## src/rtl/exonbus_seq.sv

```systemverilog
// exonbus_seq: transfer-bus initiator; queues src->dst move commands and sequences bus enables/loads.
// Ports: clk, rst_n (async, active-low); cmd_valid/cmd_ready/cmd_src/cmd_dst command push;
//        eni/ena/enb/enc bus drive enables; lda/ldb/ldc load strobes; busy, done, err, xfer_cnt status.
module exonbus_seq #(
  parameter int DEPTH      = 4,
  parameter int SETTLE_CYC = 1
) (
  input  logic       clk,
  input  logic       rst_n,
  input  logic       cmd_valid,
  output logic       cmd_ready,
  input  logic [1:0] cmd_src,
  input  logic [2:0] cmd_dst,
  output logic       eni,
  output logic       ena,
  output logic       enb,
  output logic       enc,
  output logic       lda,
  output logic       ldb,
  output logic       ldc,
  output logic       busy,
  output logic       done,
  output logic       err,
  output logic [7:0] xfer_cnt
);
  localparam int AW = (DEPTH > 1) ? $clog2(DEPTH) : 1;
  localparam logic [AW:0] FULL = (AW + 1)'(DEPTH);
  typedef enum logic [1:0] {IDLE, DRIVE, LOAD, GAP} state_t;
  state_t state_q, state_d;
  logic [4:0] mem_q [DEPTH];
  logic [AW-1:0] wr_q, rd_q;
  logic [AW:0] cnt_q;
  logic [3:0] settle_q, settle_d;
  logic [1:0] src_q, src_d;
  logic [2:0] dst_q, dst_d;
  logic [3:0] en_q, en_d;
  logic [2:0] ld_q, ld_d;
  logic done_q, done_d, err_q, err_d;
  logic [7:0] xfer_q, xfer_d;
  logic push, pop;
  logic [1:0] head_src;
  logic [2:0] head_dst;
  assign cmd_ready = cnt_q != FULL;
  assign push = cmd_valid && cmd_ready;
  assign pop = state_q == IDLE && cnt_q != '0;
  assign {head_src, head_dst} = mem_q[rd_q];
  always_ff @(posedge clk) begin
    if (push) mem_q[wr_q] <= {cmd_src, cmd_dst};
  end
  always_ff @(posedge clk or negedge rst_n) begin
    if (!rst_n) begin
      wr_q  <= '0;
      rd_q  <= '0;
      cnt_q <= '0;
    end else begin
      if (push) wr_q <= wr_q + 1'b1;
      if (pop) rd_q <= rd_q + 1'b1;
      cnt_q <= cnt_q + (AW + 1)'(push) - (AW + 1)'(pop);
    end
  end
  always_comb begin
    state_d  = state_q;
    settle_d = settle_q;
    src_d    = src_q;
    dst_d    = dst_q;
    err_d    = 1'b0;
    case (state_q)
      IDLE: begin
        if (pop) begin
          if (head_dst == 3'b000) err_d = 1'b1;
          else begin
            src_d    = head_src;
            dst_d    = head_dst;
            settle_d = 4'(SETTLE_CYC);
            state_d  = (SETTLE_CYC == 0) ? LOAD : DRIVE;
          end
        end
      end
      DRIVE: begin
        settle_d = settle_q - 4'd1;
        if (settle_q <= 4'd1) state_d = LOAD;
      end
      LOAD:    state_d = GAP;
      GAP:     state_d = IDLE;
      default: state_d = IDLE;
    endcase
  end
  // Outputs are registered from the next state so they line up with the state they describe.
  assign en_d   = (state_d == DRIVE || state_d == LOAD) ? (4'b0001 << src_d) : 4'b0000;
  assign ld_d   = (state_d == LOAD) ? dst_d : 3'b000;
  assign done_d = state_d == GAP;
  assign xfer_d = xfer_q + 8'(done_d);
  always_ff @(posedge clk or negedge rst_n) begin
    if (!rst_n) begin
      state_q  <= IDLE;
      settle_q <= '0;
      src_q    <= '0;
      dst_q    <= '0;
      en_q     <= '0;
      ld_q     <= '0;
      done_q   <= 1'b0;
      err_q    <= 1'b0;
      xfer_q   <= '0;
    end else begin
      state_q  <= state_d;
      settle_q <= settle_d;
      src_q    <= src_d;
      dst_q    <= dst_d;
      en_q     <= en_d;
      ld_q     <= ld_d;
      done_q   <= done_d;
      err_q    <= err_d;
      xfer_q   <= xfer_d;
    end
  end
  assign {enc, enb, ena, eni} = en_q;
  assign {ldc, ldb, lda} = ld_q;
  assign done = done_q;
  assign err = err_q;
  assign xfer_cnt = xfer_q;
  assign busy = state_q != IDLE || cnt_q != '0;
endmodule
```

## config.mk

```make
export PLATFORM = ihp-sg13g2
export DESIGN_NAME = exonbus_seq
export DESIGN_NICKNAME = d
export VERILOG_FILES = /design/src/rtl/exonbus_seq.sv
export SDC_FILE = /design/constraint.sdc
export NUM_CORES = 1
export LEC_CHECK = 0
export ABC_AREA = 1
export BUFFER_PORTS_ARGS = -buffer_cell sg13g2_buf_1
export CAP_MARGIN = 20
export CORE_MARGIN = 22
export CORE_UTILIZATION = 35
export DETAILED_ROUTE_END_ITERATION = 12
export SYNTH_ARGS = -nofsm -noshare
export SYNTH_HDL_FRONTEND = slang
export SYNTH_SLANG_ARGS = --single-unit
```

## constraint.sdc

```tcl
create_clock -name clk -period 1.7 [get_ports clk]
set_clock_uncertainty 0.1 [all_clocks]
set_input_delay 0.34 -clock clk [delete_from_list [all_inputs] [get_ports clk]]
set_output_delay 0.34 -clock clk [all_outputs]
set_load 0.01 [all_outputs]
```

-- Word-level counts from Yosys, hierarchy flattened
Memories as Yosys holds them, arrays and structs flattened.
Cells that the tools add are included.
Widths: inputs -> output; s select.
- output and inout port bits: 19
- memories kept: 1
- logic and storage cells: 60
- bits in writable memories: 20
- register bits: 35
- shifts and indexed selects: 1
- order comparisons: 1
- reduce and logical (&&, ||, !) cells: 10
- multiplexer cells: 20
- add/subtract/negate cells: 6
- equal/unequal tests: 9
- memory list (memory ; words ; width ; rd ports ; clocked after memory_dff ; write ports ; RTL line ; RTL):
    mem_q ; 4 ; 5 ; 1 ; 0 ; 1 ; 30 ; logic [4:0] mem_q [DEPTH];
- operator list (cell ; count):
    $mux 2 ; 6
    $mux 3 ; 4
    $mux 4 ; 3
    $add 8x1->8 ; 1
    $eq 2x2->1 const B ; 4
    $pmux 2 s4 ; 1
    $pmux 4 s2 ; 1
    $mux 1 ; 5
    $add 2x1->2 const B ; 2
    $eq 2x1->1 const B ; 2
    $le 4x1->1 const B ; 1
    $ne 2x2->1 const B ; 2
    $reduce_bool 2->1 ; 2
    $shl 1x2->4 const A ; 1
    $sub 4x1->4 const B ; 1
    $add 3x1->3 ; 1
    $logic_not 3->1 ; 1
    $ne 3x3->1 const B ; 1
    $reduce_and 3->1 ; 1
    $reduce_bool 3->1 ; 1
    $sub 3x1->3 ; 1
    $logic_and 1x1->1 ; 2
    $logic_not 2->1 ; 1
    $logic_or 1x1->1 ; 2

-- Depth between registers and ports, before layout
Gate-level depths: netlist (run 1).
An unclocked memory read counts as a cell.
- word-level depth: 8
- depth in mapped cells: 11
- depth with buffers taken out: 10

-- Least setup slack after synthesis (run 1)
No wires, ideal clock.
- path kind: register to register
- start: register rd_q[0]
- end: register en_q[0]
- library setup time: 0.119 ns
- period minus slack after synthesis: 1.230 ns
- arrival: 1.011 ns
- buffers on the path: 2
- required time: 1.481 ns
- path slack: 0.470 ns
- stages on the path, launching flop included: 12
- path through: dfrbpq_1 -> buf_16 -> nand2_2 -> nand3_1 -> nand2_1 -> nand3_1 -> nand2_2 -> buf_8 -> nand2_2 -> nand2_2 -> nand2_2 -> nor2b_2
- cells in the longest elaborated chain, start to end: 8
- elaborated cells between the ends (all ways): 13
- classes of those cells: 2 x eq/ne; 1 x shift; 7 x mux; 2 x reduce/logical; 1 x memory
- RTL lines (item ; RTL line ; RTL):
    start, declared ; 31 ; logic [AW-1:0] wr_q, rd_q;
    start signal, assigned ; 57 ; if (pop) rd_q <= rd_q + 1'b1;
    $mem_v2 4x5 * ; n/a ;
    $logic_not 3->1 ; 70 ; if (head_dst == 3'b000) err_d = 1'b1;
    $mux 2 ; 70 ;
    $mux 2 ; 69 ; if (pop) begin
    $pmux 2 s4 ; 67 ; case (state_q)
    $eq 2x1->1 or $eq 2x2->1 (tied branches) ; 89 ; assign en_d = (state_d == DRIVE || state_d == LOAD) ? (4'b0001 << src_d) : 4'b0000;
    $logic_or 1x1->1 ; 89 ;
    $mux 4 * ; 89 ;
    net en_d[0] ; 36 ; logic [3:0] en_q, en_d;
    end signal, assigned ; 109 ; en_q <= en_d;
    end, declared ; 36 ;
The timed path passes the listed nets; every way through them passes the cells marked *.
A chain may end at the register's enable or synchronous reset.

-- Final worst setup path (run 1)
- start: register rd_q[0]
- end: register ld_q[1]
- cells in the longest elaborated chain, start to end: 7
- elaborated cells between the ends (all ways): 10
- classes of those cells: 1 x eq/ne; 7 x mux; 1 x reduce/logical; 1 x memory
- RTL lines (item ; RTL line ; RTL):
    $mem_v2 4x5 * ; n/a ;
    $logic_not 3->1 ; 70 ;
    $mux 2 ; 70 ;
    $mux 2 ; 69 ;
    $pmux 2 s4 ; 67 ;
    $eq 2x2->1 ; 90 ; assign ld_d = (state_d == LOAD) ? dst_d : 3'b000;
    $mux 3 * ; 90 ;
    net ld_d[1] ; 37 ; logic [2:0] ld_q, ld_d;
    end signal, assigned ; 110 ; ld_q <= ld_d;
    end, declared ; 37 ;
Marked as above.

==> results.json, run 1 <==
{
  "cts-root-buf": "buf_4",
  "maxCapViolations": 0,
  "p_comb_share_pct": 29.4,
  "powerDensity_mw_per_mm2": 916,
  "firstDrtPassIters": 4,
  "outcome": "finished, final reports clean",
  "p_leak_nw": 479,
  "cpMostUsedCell": "nand2_1",
  "dp_hpwl_mm": 5.14,
  "ctsHtreeMaxLevel": 3,
  "power.internal_mw": 3.29,
  "power_frac_seq_pct": 60.4,
  "worst_ep_required_time_ps": 1710,
  "path_clk_slew_ps": 50,
  "ios": 27,
  "timing.setup.tns_ps": 0,
  "critPathMaxStageDelay_ps": 290,
  "grt_pass1_wl_mm": 10.5,
  "clk_latency_ps": 240,
  "cts_buffers": 9,
  "place_congestion": 0.481,
  "syn2layout_area_growth_pct": 10.9,
  "avgSynthCellArea_sq_um": 17.9,
  "ys_ff_latch": 55,
  "start_util_pct": 36.1,
  "drive_above_1_share_pct": 9.15,
  "final_antenna_net_count": 0,
  "nNetsFinal": 326,
  "postCtsSetupBuffers": 0,
  "antennaDiodeCount": 0,
  "min_period_ps": 1450,
  "drc_errors": 0,
  "route.layer.metal2.wl_mm": 3.52,
  "drv_fanout": 0,
  "clk_path_buf_depth": 2,
  "worst_pin_slew_ps": 242,
  "worstSetupStartpointType": "register",
  "finalHoldViolCount": 0,
  "overflow": 0,
  "io_buffers": 26,
  "die_h_um": 157,
  "synth_seq_area_share_pct": 60.3,
  "drt_iter0_drc": 66,
  "cts.sinks": 55,
  "wire_per_inst_um": 20.6,
  "worstSetupPathType": "register to register",
  "wl_metal3_mm": 2.98,
  "die_area_sq_mm": 0.0246,
  "core_sq_mm": 0.0124,
  "syn_area_sq_mm": 0.00447,
  "tap_cells": 0,
  "final_max_slew_viol_count": 0,
  "fp.dieW_um": 157,
  "path_buf_inv": 3,
  "grt_use_total_pct": 3.84,
  "synthTopCellsByCount": "55 x dfrbpq_1, 55 x nand2_1, 29 x o21ai_1, 22 x inv_1, 19 x nand3_1",
  "fp-row-count": 29,
  "synthTopCellsByArea": "dfrbpq_1 60%, nand2_1 8.9%, o21ai_1 5.9%",
  "synth_largest_area_cell": "dfrbpq_1",
  "synth_cells": 250,
  "crit_arrival_ps": 1450,
  "viasPerCell": 5.35,
  "slew_headroom_pct": 90.4,
  "yosysWarningCount": 1,
  "path_cells": "inv_4, buf_1, nand2_1, nand3_1, nand2_1, nand3_1, nand2_2, buf_1, nand2_1, a21oi_1",
  "cpMaxStageDelayCell": "dfrbpq_1",
  "fmax_ghz": 0.691,
  "min_path_type": "register to register",
  "rsz0062_at_grt": "no",
  "worstSetupEndpointType": "register",
  "p_total_mw": 4.54,
  "setup_viol": 0,
  "antenna_found_initial": 0,
  "drt-total-wl_mm": 6.52,
  "synth-main-ff-cell": "dfrbpq_1",
  "pwr-share-clk_pct": 10.2,
  "final.period_utilization_pct": 85.1,
  "grt_pass1_vias": 1830,
  "metal4_length_um": 18,
  "vias": 1696,
  "ir_worst_vdd_v": 0.0120,
  "path_max_fanout": 8,
  "p_sw_share_pct": 27.5,
  "grt_max_degree": 9,
  "cp_top_family": "simple AND/OR/NAND/NOR gates",
  "cts_resized": 0,
  "synth_top_area_share_pct": 60.3,
  "cts_tree": "built",
  "p_sw_mw": 1.25,
  "synth_cell_types": 24,
  "hold_buffers": 0
}
## metal layers
metal / global-route usage [%] / vias up / part of all wire (%)
Metal1: - / 964 / -
Metal5: 0 / - / 0
Metal2: 9.25 / 724 / 54
Metal4: 0 / 0 / 0.28
Metal3: 6.45 / 8 / 46
## final timing paths
check | startpoint | to | slack [ps] | depth (start not counted)
max in group asynchronous | rst_n | src_q[1] | 820 | 3
hold / removal | xfer_cnt[7] | xfer_cnt[7] | 180 | 1
setup reg to reg | rd_q[0] | ld_q[1] | 250 | 10
min in group asynchronous | rst_n | state_q[1] | 300 | 1
hold reg to reg | xfer_cnt[7] | xfer_cnt[7] | 180 | 1
setup / recovery | rd_q[0] | ld_q[1] | 250 | 10
## area by class of cell
class | count | area (sq um)
Clock buffer | 9 | 131
Clock inverter | 1 | 5.44
Fill cell | 789 | 7410
Inverter | 25 | 145
Multi-Input combinational cell | 164 | 1520
Sequential cell | 55 | 2690
Tie cell | 20 | 145
Timing Repair Buffer | 43 | 312
## layout by cell type, fill, tap and decap left out, types with 3 or more instances in the layout
| cell type | instances |
|---|---|
| a21oi_1 | 9 |
| buf_1 | 43 |
| buf_4 | 9 |
| dfrbpq_1 | 55 |
| inv_1 | 23 |
| nand2_1 | 55 |
| nand2_2 | 13 |
| nand2b_1 | 3 |
| nand3_1 | 19 |
| nand4_1 | 3 |
| nor2_1 | 4 |
| nor2b_1 | 7 |
| o21ai_1 | 29 |
| tiehi | 20 |
| xnor2_1 | 11 |
| xor2_1 | 5 |
## logic make-up after synthesis
group                     Yosys count  share of synthesized area (%)
and+or+nand+nor                   110                           21.2
DFF                                55                           60.3
AOI/OAI and AO/OA                  38                           7.71
buffers and inverters              30                           5.44
xor gates and xnor gates           16                           5.20
other                               1                          0.162
## metrics by stage
step	area, sq um	std cells	setup WS [ps]	hold WS [ps]	utilization (%)
after floorplan	4610	269	470	160	-
after global placement	4820	307	327	164	39.0
after detailed placement	4820	307	271	171	39.0
after CTS	4960	317	242	187	40.1
after global routing	4960	317	106	192	40.1
final	4960	317	253	182	40.1
## flip-flops by register name, indices dropped and copies added (netlist names)
| register | cells |
|---|---|
| ld_q | 3 |
| state_q | 2 |
| mem_q | 20 |
| xfer_cnt | 8 |
| wr_q | 2 |
| en_q | 4 |
| err | 1 |
| done | 1 |
| cnt_q | 3 |
| rd_q | 2 |
| dst_q | 3 |
| settle_q | 4 |
| src_q | 2 |
## power by group through the flow
stage	Combinational, mW	Sequential, mW	Clock (mW)
6_report	1.33	2.74	0.464
5_1_grt	1.52	2.78	0.518
4_1_cts	1.35	2.75	0.480
3_5_place_dp	1.35	2.77	0
3_3_place_gp	1.31	2.76	0
2_1_floorplan	1.09	2.74	0
Power figures use the tool's default switching activity.
==> inputs of run 2 (changes only) <==
==> constraint.sdc (replaced) <==
create_clock -name clk -period 1.5 [get_ports clk]
set_clock_uncertainty 0.1 [all_clocks]
set_input_delay 0.3 -clock clk [delete_from_list [all_inputs] [get_ports clk]]
set_output_delay 0.3 -clock clk [all_outputs]
set_load 0.01 [all_outputs]
==> run 2 against run 1 <==
Power up 15%; worst hold slack worse by 2.6 ps; global-route usage up 0.18 points; wire length up 5.2%; via count up 2.3%; count of clock-buffer cells in the layout unchanged.
==> results.json, run 2 (synthesis gave the netlist of run 1 again) <==
{
  "top_register": "mem_q",
  "rsz0062_at_grt": "no",
  "path_cells": "nor2_1, nand2_1, nand2_1, nor2_1, nand2_2, buf_1, o21ai_1",
  "cts_resized": 0,
  "ios": 27,
  "grt_pass1_vias": 1815,
  "hold_slack_ps": 180,
  "setup_viol": 0,
  "viasPerCell": 5.42,
  "powerDensity_mw_per_mm2": 1040,
  "min_path_type": "register to register",
  "wl_metal3_mm": 3.12,
  "crit_arrival_ps": 1350,
  "nNetsFinal": 329,
  "placed_area_sq_mm": 0.00482,
  "fmax_ghz": 0.746,
  "critPathMaxStageDelay_ps": 230,
  "overflow": 0,
  "route.layer.metal2.wl_mm": 3.71,
  "path_max_fanout": 8,
  "drv_fanout": 0,
  "path_buf_inv": 1,
  "cts_tree": "built",
  "worstSetupStartpointType": "register",
  "wire_per_inst_um": 21.5,
  "cp_top_family": "simple AND/OR/NAND/NOR gates",
  "p_leak_nw": 480,
  "final_antenna_net_count": 0,
  "drive_above_1_share_pct": 10.6,
  "place_congestion": 0.478,
  "metal4_length_um": 36,
  "maxCapViolations": 0,
  "start_util_pct": 36.1,
  "timing.setup.tns_ps": 0,
  "fp.dieW_um": 157,
  "syn2layout_area_growth_pct": 12.2,
  "worstSetupPathType": "register to register",
  "path_clk_slew_ps": 50,
  "hold_buffers": 0,
  "final.period_utilization_pct": 89.3,
  "final_cell_mix": "55 x nand2_1, 55 x dfrbpq_1, 41 x buf_1",
  "grt_pass1_wl_mm": 10.9,
  "ctsHtreeMaxLevel": 3,
  "dp.cells": 307,
  "drt-total-wl_mm": 6.87,
  "worstReg2RegStart": "cnt_q[1]",
  "vias": 1735,
  "dr.max_layer_used": "Metal4",
  "core_sq_mm": 0.0124,
  "min_from": "xfer_cnt[7]",
  "fp-row-count": 29,
  "postCtsSetupBuffers": 0,
  "cts_buffers": 9,
  "worst_ep_required_time_ps": 1510,
  "largest_reg_flops": 20,
  "drc_errors": 0,
  "final_max_slew_viol_count": 0,
  "ir_worst_vdd_v": 0.00770,
  "clk_path_buf_depth": 2,
  "antenna_found_initial": 0,
  "die_area_sq_mm": 0.0246,
  "min_period_ps": 1340,
  "finalHoldViolCount": 0,
  "stdcell_area_sq_mm": 0.00501,
  "die_h_um": 157,
  "io_buffers": 26,
  "antennaDiodeCount": 0,
  "dp_hpwl_mm": 5.27,
  "cpMaxStageDelayCell": "dfrbpq_1",
  "outcome": "finished, final reports clean",
  "drt_iter0_drc": 62,
  "cts.sinks": 55,
  "cp-startpoint": "cnt_q[1]",
  "final_cells": 320,
  "grt_use_total_pct": 4.02,
  "slew_headroom_pct": 89.6,
  "firstDrtPassIters": 4,
  "tap_cells": 0,
  "clk_latency_ps": 240,
  "cts-root-buf": "buf_4",
  "grt_max_degree": 9,
  "worstSetupEndpointType": "register",
  "worst_pin_slew_ps": 260
}
## run 2: worst register-to-register path, stage delays in order, from the launching register on
cell	delay, ps
dfrbpq_1	230
nor2_1	90
nand2_1	60
nand2_1	150
nor2_1	210
nand2_2	100
buf_1	160
o21ai_1	110
## run 2: area by class of cell
cell class	instances	area (sq um)
fill	768	7350
sequential	55	2690
multi-input combinational	164	1520
timing repair buffer	46	368
inverter	25	145
tie	20	145
clock buffer	9	131
clock inverter	1	5.44
## run 2: final timing paths
path                                    end  slack (ps)  cells after the start
worst max-delay path            mem_q[1][0]         160                      7
worst min-delay path            xfer_cnt[7]         180                      1
worst max register to register  mem_q[1][0]         160                      7
worst min register to register  xfer_cnt[7]         180                      1
max in group asynchronous           ld_q[1]         740                      2
min in group asynchronous              done         260                      1
## run 2: report_power, final
part           total (mW)  internal, mW  switching, mW
combinational        1.57         0.681          0.888
clock               0.527         0.223          0.303
sequential           3.11          2.87          0.247
## run 2: layer usage
metal / vias to the layer above / GRT usage (%)
Metal3: 8 / 6.45
Metal5: - / 0
Metal1: 966 / -
Metal2: 761 / 10.1
Metal4: 0 / 0
## run 2: through the flow
step / power, mW / setup WS (ps) / utilization (%)
finish: 5.21 / 160 / 40.5
global route: 5.54 / 7.65 / 40.5
CTS: 5.23 / 139 / 40.1
detailed placement: 4.70 / 161 / 39.0
global placement: 4.65 / 193 / 39.0
floorplan: 4.34 / 270 / -
==> inputs of run 3 (changes only) <==
--- a/config.mk
+++ b/config.mk
@@ -9,8 +9,10 @@
 export BUFFER_PORTS_ARGS = -buffer_cell sg13g2_buf_1
 export CAP_MARGIN = 20
 export CORE_MARGIN = 22
-export CORE_UTILIZATION = 35
+export CORE_UTILIZATION = 45
 export DETAILED_ROUTE_END_ITERATION = 12
+export GPL_TIMING_DRIVEN = 0
+export PLACE_DENSITY = 0.66
 export SYNTH_ARGS = -nofsm -noshare
 export SYNTH_HDL_FRONTEND = slang
 export SYNTH_SLANG_ARGS = --single-unit
==> run 3 against run 2 <==
Clock power is 2% lower; largest power group unchanged; fmax is 4.5% lower; die area is 16% lower; core utilization is 12 points higher; global-route usage is 0.76 points higher; via count is 0.69% higher; first-iteration DRC count is 6.5% lower; non-clock buffer count is 3 higher; register-to-register slack worse by 60 ps; largest cell class unchanged; power is 2.8% higher.
==> results.json, run 3 (synthesis gave the netlist of run 1 again) <==
{
  "grt_max_degree": 9,
  "r2r_setup_slack_ps": 100,
  "critPathCapture": "en_q[2]",
  "viasPerCell": 5.41,
  "timing.rr.end": "en_q[2]",
  "worst_pin_slew_ps": 224,
  "overflow": 0,
  "drt_iter0_drc": 58,
  "final_cell_mix": "54 x nand2_1, 54 x dfrbpq_1, 41 x buf_1",
  "metal4_length_um": 65,
  "worstSetupStartpointType": "register",
  "multiInputGateArea_sq_mm": 0.00154,
  "outcome": "finished, final reports clean",
  "drc_errors": 0,
  "grt_pass1_vias": 1828,
  "powerDensity_mw_per_mm2": 1050,
  "timing.setup.tns_ps": 0,
  "min_period_ps": 1400,
  "fp-row-count": 26,
  "grt_pass1_wl_mm": 10.8,
  "path_max_fanout": 8,
  "cts.sinks": 55,
  "tap_cells": 0,
  "final_antenna_net_count": 0,
  "p_total_mw": 5.35,
  "ctsHtreeMaxLevel": 3,
  "setup_viol": 0,
  "hold_buffers": 0,
  "antennaDiodeCount": 0,
  "worstReg2RegStart": "rd_q[0]",
  "reg2reg_depth": 13,
  "drv_fanout": 0,
  "place_congestion": 0.471,
  "fp.dieW_um": 144,
  "fmax_ghz": 0.713,
  "wire_per_inst_um": 20.9,
  "clk_path_buf_depth": 2,
  "min_from": "xfer_cnt[7]",
  "cp-startpoint": "rd_q[0]",
  "slew_headroom_pct": 91.1,
  "regArea_sq_mm": 0.00270,
  "rsz0062_at_grt": "no",
  "route.layer.metal2.wl_mm": 3.72,
  "worstSetupPathType": "register to register",
  "min_path_type": "register to register",
  "nFillCells": 560,
  "antenna_found_initial": 0,
  "cts_tree": "built",
  "worstSetupEndpointType": "register",
  "clk_latency_ps": 230,
  "ios": 27,
  "nNetsFinal": 332,
  "final_max_slew_viol_count": 0,
  "io_buffers": 26,
  "p_leak_nw": 314,
  "placed_area_sq_mm": 0.00490,
  "dp_hpwl_mm": 5.22,
  "vias": 1747,
  "drt-total-wl_mm": 6.74,
  "cts-root-buf": "buf_4",
  "drive_above_1_share_pct": 13.0,
  "maxCapViolations": 0,
  "worst_ep_required_time_ps": 1510,
  "stdcell_area_sq_mm": 0.00511,
  "start_util_pct": 45.8,
  "die_h_um": 144,
  "path_clk_slew_ps": 50,
  "syn2layout_area_growth_pct": 14.3,
  "die_area_sq_mm": 0.0206,
  "firstDrtPassIters": 4,
  "core_sq_mm": 0.00977,
  "grt_use_total_pct": 4.78,
  "top_register": "mem_q",
  "wl_metal3_mm": 2.95,
  "cts_buffers": 9,
  "ir_worst_vdd_v": 0.00778,
  "final.period_utilization_pct": 93.5,
  "crit_arrival_ps": 1410,
  "finalHoldViolCount": 0,
  "largest_reg_flops": 20
}
[run 3: how the worst min path moves through the flow]
stage	cells after the start	slack [ps]	end
2_1_floorplan	1	160	wr_q[0]
3_3_place_gp	1	170	xfer_cnt[7]
3_5_place_dp	1	170	xfer_cnt[7]
4_1_cts	3	180	mem_q[3][1]
5_1_grt	3	180	mem_q[3][1]
6_report	1	180	xfer_cnt[7]
[run 3: power breakdown]
group          total, mW  switching [mW]  internal (mW)
registers           3.10           0.233           2.87
clock network      0.514           0.290          0.223
logic               1.74           0.937          0.798
[run 3: worst max-delay path: stages (launching register included)]
cell and delay [ps]:
dfrbpq_2 230, buf_16 90, buf_4 100, nand2_2 30, nand3_1 100, nand2_1 60
nand3_1 130, nand2_2 60, buf_8 80, buf_4 100, nand2_2 50, nand2_2 30
nand2_2 60, nor2b_2 50
[run 3: per-stage QoR]
stage	std cells	util, %	setup slack, ps	hold slack, ps
detailed placement	309	50.1	-279	173
finish	323	52.3	97.8	185
floorplan	269	-	270	160
global placement	295	49.1	4.45	168
global route	323	52.3	0.663	183
CTS	322	51.8	6.82	184
[run 3: area by class of cell]
type	instances	share of cell area [%]
Multi-Input combinational cell	164	30.2
Inverter	25	2.84
Buffer	5	1.92
Tie cell	20	2.84
Clock inverter	1	0.107
Clock buffer	9	2.56
Sequential cell	55	52.8
Timing Repair Buffer	44	6.75
[run 3: repair_timing]
action                     4_1_cts  5_1_grt
setup buffers                    3        1
pin swaps                        0        1
setup endpoints to repair       15       24
hold endpoints to repair         0        0
resized for setup                3       10
[run 3: layer usage]
metal   track usage, %  share of wire, %  vias up
Metal2            12.3                55      764
Metal3            7.41                44        8
Metal5               0                 0        -
Metal4               0              0.97        0
Metal1               -                 -      975
